$ cat config.mk
export PLATFORM = ihp-sg13g2
export DESIGN_NAME = lsu_mem_master
export DESIGN_NICKNAME = d
export VERILOG_FILES = /design/src/rtl/lsu_pkg.sv /design/src/rtl/lsu_load_fmt.sv /design/src/rtl/lsu_mem_master.sv
export SDC_FILE = /design/constraint.sdc
export NUM_CORES = 1
export LEC_CHECK = 0
export BUFFER_PORTS_ARGS = -buffer_cell sg13g2_buf_2
export CAP_MARGIN = 30
export CORE_ASPECT_RATIO = 1.5
export CORE_MARGIN = 20
export CORE_UTILIZATION = 35
export CTS_BUF_LIST = sg13g2_buf_4
export DETAILED_ROUTE_END_ITERATION = 10
export GPL_TIMING_DRIVEN = 0
export PLACE_DENSITY = 0.59
export SLEW_MARGIN = 20
export SYNTH_ARGS = -nofsm -noshare
export SYNTH_HDL_FRONTEND = slang
export SYNTH_SLANG_ARGS = --single-unit
$ cat constraint.sdc
create_clock -name clk -period 1.1 [get_ports clk]
set_input_delay 0.22 -clock clk [delete_from_list [all_inputs] [get_ports clk]]
set_output_delay 0.22 -clock clk [all_outputs]
set_load 0.05 [all_outputs]
$ cat src/rtl/lsu_pkg.sv
// lsu_pkg -- opcodes, FSM state type and opcode classification for the LSU. Rev 1.0
`default_nettype none
package lsu_pkg;

  localparam logic [5:0] OP_LWZ = 6'd32;
  localparam logic [5:0] OP_LBZ = 6'd34;
  localparam logic [5:0] OP_STW = 6'd36;
  localparam logic [5:0] OP_STB = 6'd38;
  localparam logic [5:0] OP_LHZ = 6'd40;
  localparam logic [5:0] OP_LHA = 6'd42;
  localparam logic [5:0] OP_STH = 6'd44;
  localparam logic [5:0] OP_LD  = 6'd58;
  localparam logic [5:0] OP_STD = 6'd62;

  typedef enum logic [1:0] {
    S_IDLE  = 2'd0,
    S_LOAD  = 2'd1,
    S_STORE = 2'd2,
    S_RESP  = 2'd3
  } state_t;

  function automatic logic is_load(input logic [5:0] op);
    return (op == OP_LWZ) || (op == OP_LBZ) || (op == OP_LHZ) ||
           (op == OP_LHA) || (op == OP_LD);
  endfunction

  function automatic logic is_store(input logic [5:0] op);
    return (op == OP_STW) || (op == OP_STB) || (op == OP_STH) || (op == OP_STD);
  endfunction

endpackage
`default_nettype wire

$ cat src/rtl/lsu_load_fmt.sv
// lsu_load_fmt -- formats raw ReadData by load opcode; LSU_SIGN_EXT_EN makes lha sign-extend. Rev 1.0
`default_nettype none
module lsu_load_fmt
  import lsu_pkg::*;
(
  input  logic [5:0]  opcode,
  input  logic [63:0] rdata,
  output logic [63:0] data
);

  always_comb begin
    data = 64'd0;
    case (opcode)
      OP_LBZ: data = {56'd0, rdata[7:0]};
      OP_LHZ: data = {48'd0, rdata[15:0]};
`ifdef LSU_SIGN_EXT_EN
      OP_LHA: data = {{48{rdata[15]}}, rdata[15:0]};
`else
      OP_LHA: data = {48'd0, rdata[15:0]};
`endif
      OP_LWZ: data = {32'd0, rdata[31:0]};
      OP_LD:  data = rdata;
      default: data = 64'd0;
    endcase
  end

endmodule
`default_nettype wire

$ cat src/rtl/lsu_mem_master.sv
// lsu_mem_master -- sequences one load/store per request against a fixed-latency data memory.
// Build option LSU_SIGN_EXT_EN (see lsu_load_fmt) selects lha sign extension. Rev 1.0
`default_nettype none
module lsu_mem_master
  import lsu_pkg::*;
#(
  parameter int MEM_LAT = 1
) (
  input  logic        clk,
  input  logic        rst,
  input  logic        req_valid,
  output logic        req_ready,
  input  logic [5:0]  req_opcode,
  input  logic [63:0] req_addr,
  input  logic [63:0] req_wdata,
  output logic        resp_valid,
  output logic [63:0] resp_data,
  output logic        resp_illegal,
  output logic        MemRead,
  output logic        MemWrite,
  output logic [63:0] mem_address,
  output logic [63:0] mem_wdata,
  output logic [5:0]  mem_opcode,
  input  logic [63:0] mem_rdata
);

  state_t      state;
  state_t      state_next;
  logic [3:0]  cnt;
  logic        accept;
  logic        req_is_load;
  logic        req_is_store;
  logic [63:0] fmt_data;

  assign accept       = req_valid && (state == S_IDLE);
  assign req_is_load  = is_load(req_opcode);
  assign req_is_store = is_store(req_opcode);

  always_ff @(posedge clk) begin
    if (rst) state <= S_IDLE;
    else     state <= state_next;
  end

  always_comb begin
    state_next = state;
    req_ready  = 1'b0;
    MemRead    = 1'b0;
    MemWrite   = 1'b0;
    resp_valid = 1'b0;
    case (state)
      S_IDLE: begin
        req_ready = 1'b1;
        if (req_valid) begin
          if (req_is_load)       state_next = S_LOAD;
          else if (req_is_store) state_next = S_STORE;
          else                   state_next = S_RESP;
        end
      end
      S_LOAD: begin
        MemRead = 1'b1;
        if (cnt <= 4'd1) state_next = S_RESP;
      end
      S_STORE: begin
        // A reset arriving during the store cycle must keep the write from landing.
        MemWrite   = !rst;
        state_next = S_RESP;
      end
      S_RESP: begin
        resp_valid = 1'b1;
        state_next = S_IDLE;
      end
      default: state_next = S_IDLE;
    endcase
  end

  always_ff @(posedge clk) begin
    if (rst) begin
      cnt          <= 4'd0;
      resp_data    <= 64'd0;
      resp_illegal <= 1'b0;
      mem_address  <= 64'd0;
      mem_wdata    <= 64'd0;
      mem_opcode   <= 6'd0;
    end else begin
      if (accept) begin
        if (req_is_load || req_is_store) begin
          mem_address <= req_addr;
          mem_wdata   <= req_wdata;
          mem_opcode  <= req_opcode;
        end else begin
          resp_data    <= 64'd0;
          resp_illegal <= 1'b1;
        end
        if (req_is_load) cnt <= 4'(MEM_LAT);
      end
      if (state == S_LOAD) begin
        cnt <= cnt - 4'd1;
        if (cnt <= 4'd1) begin
          resp_data    <= fmt_data;
          resp_illegal <= 1'b0;
        end
      end
      if (state == S_STORE) begin
        resp_data    <= 64'd0;
        resp_illegal <= 1'b0;
      end
    end
  end

  lsu_load_fmt u_load_fmt (
    .opcode (mem_opcode),
    .rdata  (mem_rdata),
    .data   (fmt_data)
  );

endmodule
`default_nettype wire

==> results of run 1 <==
[through the flow]
step,setup TNS (ns),utilization
after CTS,-34.20,0.5552
after global routing,-39.84,0.5623
final,-26.40,0.5623
after global placement,-53.06,0.4584
after detailed placement,-137.16,0.4701
after floorplan,-4.989,-
[worst max-delay path, stage by stage (launching register included)]
cell      delay (ns)
dfrbpq_2        0.22
or2_1           0.14
inv_4           0.04
nand2_2         0.06
nor3_2          0.11
buf_8           0.11
buf_1           0.09
buf_8           0.08
buf_8           0.06
buf_16          0.06
buf_16          0.07
mux2_1          0.15
[layer usage]
metal   share of wire  vias up  wire (um)  GRT usage
Metal1              -     4977          -          -
Metal2           0.54     4382      31260     0.2543
Metal3           0.44      221      25070     0.1547
Metal4          0.022        0       1294  0.0004766
Metal5              0        -          0          0
[worst max path at each step]
stage,start,to,slack [ns],cells after the start
after floorplan,state[1],mem_address[0],-0.05,9
after global placement,rst,MemWrite,-0.49,5
after detailed placement,req_opcode[0],mem_address[57],-1.01,11
after CTS,state[0],mem_address[27],-0.25,11
after global routing,state[0],state[1],-0.28,10
final,state[0],mem_wdata[6],-0.21,11
[registers in the layout, indices dropped and copies added (netlist names)]
signal,cells
resp_illegal,1
mem_wdata,64
cnt,4
resp_data,64
mem_address,64
mem_opcode,6
state,2
[what timing repair did]
action	in CTS	in global routing
pin swaps	67	28
setup buffers	54	19
cloned	0	0
hold endpoints to repair	59	3
hold buffers	59	3
endpoints found under the setup margin	201	207
gates resized for setup	246	54
[power breakdown]
| part | total, W | internal, W | switching (W) |
|---|---|---|---|
| clock network | 0.00362 | 0.00170 | 0.00192 |
| registers | 0.0103 | 0.0102 | 0.0000562 |
| logic | 0.00301 | 0.00176 | 0.00125 |
[logic make-up (layout without fill, tap and decap cells)]
kind of cell | count (synthesis) | after routing | synth area share
and+or+nand+nor | 431 | 431 | 0.2327
DFF | 205 | 205 | 0.5407
muxes | 131 | 131 | 0.1280
buffers and inverters | 102 | 771 | 0.05490
AOI/OAI and AO/OA | 86 | 86 | 0.04337
other | 1 | 205 | 0.0003907
[area by class of cell]
type / count / area share
plain buffers: 86 / 0.04997
clock buffers: 49 / 0.02443
clock inverters: 18 / 0.003739
inverters: 7 / 0.001932
multi-input cells: 648 / 0.2591
flip-flops and latches: 205 / 0.3453
tie cells: 205 / 0.05109
repair buffers: 611 / 0.2645
[cell usage in the layout, fill, tap and decap left out, types with 3 or more instances in the layout]
| cell type | instances |
|---|---|
| buf_4 | 56 |
| inv_2 | 3 |
| tiehi | 205 |
| nand2b_1 | 3 |
| buf_2 | 415 |
| dfrbpq_2 | 6 |
| dlygate4sd3_1 | 62 |
| dfrbpq_1 | 199 |
| nor3_2 | 3 |
| buf_8 | 53 |
| inv_1 | 19 |
| mux2_1 | 131 |
| nor2b_1 | 266 |
| nand4_1 | 64 |
| a21oi_1 | 6 |
| o21ai_1 | 74 |
| buf_16 | 49 |
| a21o_1 | 4 |
| nand2_1 | 3 |
| nand3b_1 | 67 |
| or3_1 | 5 |
| buf_1 | 111 |
==> flow_summary.json, run 1 <==
{
  "status": "finished, violations left",
  "violations": "setup timing",
  "start_util": 0.3587,
  "r2r_start": "state[0]",
  "fin_crit_ns": 1.313,
  "synth.distinct_cells": 31,
  "layout_setup_ws_ns": -0.2131,
  "routabilityCongestion": 0.5941,
  "fmax_ghz": 0.7615,
  "synth_seq_cells": 205,
  "routedWlPerCell_um": 31.51,
  "hpwl_mm": 43.94,
  "clk_pin_slew_worst_paths_ns": 0.05,
  "dpl-instance-area_sq_um": 24350,
  "worstHoldStart": "mem_rdata[62]",
  "dp_cells": 1645,
  "cp.arrival_ns": 1.58,
  "nWellTaps": 0,
  "drc": 0,
  "ios": 404,
  "drv_fanout": 0,
  "syn_area_per_cell_sq_um": 19.43,
  "rsz0062_at_grt": "true",
  "areaGrowthSynthToFinish_pct": 56.77,
  "min_path_cells": 3,
  "final_cells": 1829,
  "cts_buffers": 45,
  "setup_viol": 200,
  "drive_above_1_share": 0.3264,
  "vias_per_cell": 5.238,
  "p_per_area_nw_per_um2": 580.8,
  "r2r_end": "mem_wdata[6]",
  "irDropWorstVdd_mv": 9.203,
  "max_slew.worst_pin.slew_ns": 0.2637,
  "finalPower_w": 0.01691,
  "synth.area.top_cells": "dfrbpq_1 54%, nor2b_1 13%, mux2_1 13%",
  "yosys_warnings": 1,
  "leakagePower_nw": 1668,
  "htreeDepth": 3,
  "first_global_vias": 10103,
  "die_h_um": 322.1,
  "nets": 2010,
  "synth_most_common_cell": "nor2b_1",
  "drt_wl_total_mm": 57.63,
  "end_kind": "flip-flop",
  "dp_slack_ns": -1.007,
  "period_share": 1.194,
  "row_count": 73,
  "required_ns": 1.36,
  "seq_area_sq_um": 10050,
  "startpoint_type": "flip-flop",
  "antenna_found_initial": 0,
  "synth_commonest_cells": "268 x nor2b_1, 205 x dfrbpq_1, 131 x mux2_1",
  "syn_inst": 956,
  "synth_top_area_frac": 0.5407,
  "criticalPathCategory": "flip-flop to flip-flop",
  "cap_violations": 0,
  "tritoncts": "done",
  "ff2ff_setup_slack_ns": -0.21,
  "min_to": "resp_data[62]",
  "diodes": 0,
  "finClkSkew_ns": 0.01880,
  "clk-insertion-delay-late_ns": 0.39,
  "drt_iter0_markers": 595,
  "drtAntennaViolNets": 0,
  "hold_viol_final": 0,
  "core_sq_um": 51790,
  "grt.total_usage": 0.09979,
  "final_cell_area_sq_um": 29120,
  "hold_path_class": "primary input to flip-flop",
  "numClockSinks": 205,
  "drt-pass1-iter-count": 4,
  "reg2reg_depth": 11,
  "yosys.area.top_type": "dfrbpq_1",
  "synthFlopType": "dfrbpq_1",
  "clockBufferDepth": 3,
  "whs_ns": 0.04903,
  "slew_viol_final": 0,
  "crit_fanout": 8,
  "seq_area_frac_synth": 0.5407,
  "vias": 9580,
  "slew_headroom": 0.8948,
  "fp.dieW_um": 228.1,
  "port_buffers": 401,
  "netlist_area_sq_um": 18570,
  "fillerInstances": 2765,
  "multi_input_area_sq_um": 7544,
  "cts-root-buf": "buf_4",
  "fp.dieArea_sq_um": 73480,
  "grt_max_degree": 9,
  "gr-total-overflow": 0,
  "grt_pass1_wl_mm": 81.31
}
(Power assumes the default switching activity.)
==> run 2, diff against run 1 <==
CORE_MARGIN = 17   (was 20)
CORE_UTILIZATION = 49   (was 35)
PLACE_DENSITY = 0.76   (was 0.59)
clock period = 1.3 ns   (was 1.1 ns; I/O delays follow)
==> flow_summary.json, run 2 (same netlist as run 1, synthesis figures left out) <==
{
  "status": "finished, violations left",
  "violations": "setup timing",
  "cp_num_buf_inv": 8,
  "layout_commonest_cell": "buf_2",
  "ios": 404,
  "vias_per_cell": 5.230,
  "final_cell_mix": "420 x buf_2, 266 x nor2b_1, 205 x tiehi",
  "hpwl_mm": 40.41,
  "slew_headroom": 0.8533,
  "routedWlPerCell_um": 28.29,
  "grt_pass1_wl_mm": 69.64,
  "row_count": 62,
  "end_kind": "flip-flop",
  "first_global_vias": 9352,
  "drv_fanout": 0,
  "numClockSinks": 205,
  "fp.dieW_um": 193.0,
  "grt_max_degree": 11,
  "multi_input_area_sq_um": 7532,
  "drtAntennaViolNets": 0,
  "gr-total-overflow": 0,
  "criticalPathCategory": "flip-flop to flip-flop",
  "finClkSkew_ns": 0.01303,
  "vias": 9169,
  "drive_above_1_share": 0.3320,
  "antenna_found_initial": 0,
  "required_ns": 1.54,
  "htreeDepth": 3,
  "period_share": 1.047,
  "final_cells": 1753,
  "drt-pass1-iter-count": 5,
  "cts_buffers": 43,
  "cp_top_family": "buffers and inverters",
  "path_cells": "buf_8, or2_1, buf_2, inv_4, nand2_2, nor3_2, buf_8, buf_16, buf_16, buf_8, buf_8, mux2_1",
  "max_slew.worst_pin.slew_ns": 0.3679,
  "die_h_um": 272.5,
  "ctsHoldBuffers": 0,
  "hold_path_class": "primary input to flip-flop",
  "routabilityCongestion": 0.5956,
  "tritoncts": "done",
  "dp_cells": 1641,
  "fin_crit_ns": 1.361,
  "dp_slack_ns": -0.8560,
  "clk_pin_slew_worst_paths_ns": 0.05,
  "path_common_cell": "buf_8",
  "rsz0062_at_grt": "true",
  "crit_fanout": 8,
  "cp.arrival_ns": 1.60,
  "clockBufferDepth": 3,
  "areaGrowthSynthToFinish_pct": 44.72,
  "port_buffers": 401,
  "irDropWorstVdd_mv": 7.730,
  "fillerInstances": 1649,
  "nets": 1930,
  "seq_area_sq_um": 10050,
  "p_per_area_nw_per_um2": 504.8,
  "fp.dieArea_sq_um": 52570,
  "fmax_ghz": 0.7347,
  "grt.total_usage": 0.1169,
  "slowest_stage": "dfrbpq_1",
  "leakagePower_nw": 852.3,
  "diodes": 0,
  "nWellTaps": 0,
  "largestRegisters": "mem_address (64), mem_wdata (64), resp_data (64)",
  "setup_viol": 123,
  "cts-root-buf": "buf_4",
  "core_sq_um": 37120,
  "slew_viol_final": 0,
  "critPathMaxStageDelay_ns": 0.19,
  "clk-insertion-delay-late_ns": 0.37,
  "start_util": 0.5003,
  "hold_viol_final": 0,
  "drt_iter0_markers": 587,
  "drt_wl_total_mm": 49.59,
  "startpoint_type": "flip-flop",
  "drc": 0,
  "cap_violations": 0,
  "layout_setup_ws_ns": -0.06111
}
run 2: cell types whose count changed in the layout (fill, tap and decap cells not counted), moves of 3 or more:
cell,before,now
buf_16,49,19
buf_2,415,420
buf_4,56,69
buf_8,53,49
dfrbpq_1,199,202
dfrbpq_2,6,3
dlygate4sd3_1,62,0
inv_1,19,14
inv_2,3,11
run 2: metrics by stage:
stage / setup TNS [ns] / area [sq um] / hold slack, ns / util / power (W)
floorplan: 0 / 20050 / 0.3100 / - / 0.009705
global placement: -12.75 / 23690 / 0.2802 / 0.6382 / 0.01015
detailed placement: -97.90 / 24270 / 0.2836 / 0.6539 / 0.01027
CTS: -3.221 / 25800 / 0.03252 / 0.6951 / 0.01334
global route: -16.33 / 26880 / 0.004377 / 0.7241 / 0.01396
finish: -4.261 / 26880 / 0.05508 / 0.7241 / 0.01357
run 2: layout make-up:
cell class / instances / area share
Buffer: 90 / 0.04671
Clock buffer: 49 / 0.02646
Clock inverter: 20 / 0.004927
Inverter: 7 / 0.001687
Multi-Input combinational cell: 648 / 0.2802
Sequential cell: 205 / 0.3738
Tie cell: 205 / 0.05535
Timing Repair Buffer: 529 / 0.2109
run 2: where the power goes:
| group | switching (W) | internal, W | total (W) |
|---|---|---|---|
| clock network | 0.00158 | 0.00145 | 0.00304 |
| logic | 0.000909 | 0.000928 | 0.00184 |
| registers | 0.0000468 | 0.00865 | 0.00870 |
run 2: what timing repair did:
action                                  CTS  global route
pin swaps                                20            36
gates cloned                              0             0
endpoints found under the setup margin  184           178
gates resized for setup                  90           115
setup buffers                            28            21
run 2: routing by layer:
| metal | up-vias | wire length (um) | GRT usage |
|---|---|---|---|
| Metal1 | 4820 | - | - |
| Metal2 | 4105 | 26410 | 0.2928 |
| Metal3 | 240 | 21600 | 0.1830 |
| Metal4 | 4 | 1563 | 0.002664 |
| Metal5 | - | 18 | 0 |
run 2: path summary, 6_finish.rpt:
kind | slack (ns) | start | depth (start not counted) | to
setup reg to reg | -0.06 | state[0] | 12 | mem_address[52]
hold / removal | 0.06 | mem_rdata[24] | 3 | resp_data[24]
hold reg to reg | 0.30 | resp_illegal | 2 | resp_illegal
setup / recovery | -0.06 | state[0] | 12 | mem_address[52]
run 2: worst register-to-register path, stage delays in order, from the launching register on:
cell and delay, ns:
dfrbpq_1 0.19, buf_8 0.08, or2_1 0.11, buf_2 0.09
inv_4 0.03, nand2_2 0.06, nor3_2 0.10, buf_8 0.11
buf_16 0.07, buf_16 0.09, buf_8 0.09, buf_8 0.08
mux2_1 0.16
==> run 3, diff against run 2 <==
PLACE_DENSITY = not set   (was 0.76)
PLACE_DENSITY_LB_ADDON = 0.15   (was not set)
SKIP_CTS_REPAIR_TIMING = 1   (was not set)
==> flow_summary.json, run 3 (same netlist as run 1, synthesis figures left out) <==
{
  "dp_cells": 1645,
  "period_share": 1.042,
  "fin_crit_ns": 1.355,
  "routedWlPerCell_um": 28.08,
  "r2r_end": "mem_address[52]",
  "drt_wl_total_mm": 48.77,
  "fp.dieW_um": 193.0,
  "final_cell_area_sq_um": 26770,
  "vias": 8981,
  "layout_commonest_cell": "buf_2",
  "numClockSinks": 205,
  "die_h_um": 272.5,
  "p_per_area_nw_per_um2": 509.6,
  "antenna_found_initial": 0,
  "areaGrowthSynthToFinish_pct": 44.12,
  "htreeDepth": 3,
  "nets": 1917,
  "worstHoldStart": "mem_rdata[28]",
  "rsz0062_at_grt": "true",
  "first_global_vias": 9227,
  "slew_headroom": 0.8780,
  "drt-pass1-iter-count": 4,
  "layout_setup_ws_ns": -0.05481,
  "routabilityCongestion": 0.6038,
  "diodes": 0,
  "min_path_cells": 3,
  "status": "finished, violations left",
  "criticalPathCategory": "flip-flop to flip-flop",
  "tritoncts": "done",
  "fmax_ghz": 0.7381,
  "dpl-instance-area_sq_um": 24300,
  "required_ns": 1.55,
  "fp.dieArea_sq_um": 52570,
  "final_cells": 1737,
  "hold_viol_final": 0,
  "cts-root-buf": "buf_4",
  "leakagePower_nw": 847.1,
  "cp.arrival_ns": 1.60,
  "hpwl_mm": 39.23,
  "startpoint_type": "flip-flop",
  "gr-total-overflow": 0,
  "start_util": 0.5003,
  "grt_pass1_wl_mm": 68.21,
  "grt_max_degree": 9,
  "port_buffers": 401,
  "clockBufferDepth": 3,
  "clk_pin_slew_worst_paths_ns": 0.05,
  "core_sq_um": 37120,
  "cap_violations": 0,
  "largestRegisters": "mem_address (64), mem_wdata (64), resp_data (64)",
  "vias_per_cell": 5.170,
  "slew_viol_final": 0,
  "crit_fanout": 8,
  "min_to": "resp_data[28]",
  "row_count": 62,
  "dp_slack_ns": -0.8276,
  "setup_viol": 83,
  "ios": 404,
  "cts_buffers": 43,
  "grt.total_usage": 0.1151,
  "finClkSkew_ns": 0.01598,
  "ff2ff_setup_slack_ns": -0.05,
  "drive_above_1_share": 0.3258,
  "max_slew.worst_pin.slew_ns": 0.3059,
  "whs_ns": 0.05152,
  "irDropWorstVdd_mv": 11.10,
  "nWellTaps": 0,
  "violations": "setup timing",
  "drtAntennaViolNets": 0,
  "hold_path_class": "primary input to flip-flop",
  "r2r_start": "state[1]",
  "reg2reg_depth": 11,
  "end_kind": "flip-flop",
  "drc": 0,
  "drt_iter0_markers": 486,
  "final_cell_mix": "423 x buf_2, 266 x nor2b_1, 205 x tiehi",
  "clk-insertion-delay-late_ns": 0.37,
  "drv_fanout": 0
}
run 3: area by class of cell:
type / count / area [sq um]
fill: 1706 / 10350
clock buffer: 49 / 711.2
sequential: 205 / 10050
clock inverter: 17 / 103.4
tie: 205 / 1488
timing repair buffer: 513 / 5481
inverter: 7 / 41.73
buffer: 93 / 1372
multi-input combinational: 648 / 7523
run 3: worst max-delay path by stage:
stage,start,to,slack [ns],cells after the start
3_5_place_dp,req_opcode[0],mem_address[57],-0.83,11
6_report,state[1],mem_address[52],-0.05,11
2_1_floorplan,rst,MemWrite,0.06,4
5_1_grt,state[0],MemWrite,-0.12,5
4_1_cts,state[1],mem_address[57],-0.70,11
3_3_place_gp,rst,MemWrite,-0.34,5
run 3: layer usage:
metal,routed length [um],GRT usage,vias to the layer above
Metal1,-,-,4796
Metal2,26820,0.2949,4020
Metal3,20810,0.1762,165
Metal4,1136,0.001249,0
Metal5,0,0,-
run 3: critical path: stages (launching register included):
cell and delay, ns:
dfrbpq_2 0.19, buf_8 0.08, or2_1 0.12, inv_2 0.04, nand2_2 0.07, nor3_2 0.13, buf_8 0.11, buf_16 0.07
buf_16 0.09, buf_8 0.08, buf_8 0.08, mux2_1 0.16
run 3: report_power, final:
group	internal, W	switching (W)
clock	0.00143	0.00156
sequential	0.00865	0.0000456
combinational	0.00103	0.000922
run 3: per-stage QoR:
stage / utilization / setup TNS, ns / power, W
6_report: 0.7211 / -2.237 / 0.01364
5_1_grt: 0.7211 / -9.326 / 0.01406
4_1_cts: 0.6766 / -68.56 / 0.01318
3_5_place_dp: 0.6546 / -98.91 / 0.01027
3_3_place_gp: 0.6382 / -19.26 / 0.01016
2_1_floorplan: - / 0 / 0.009705
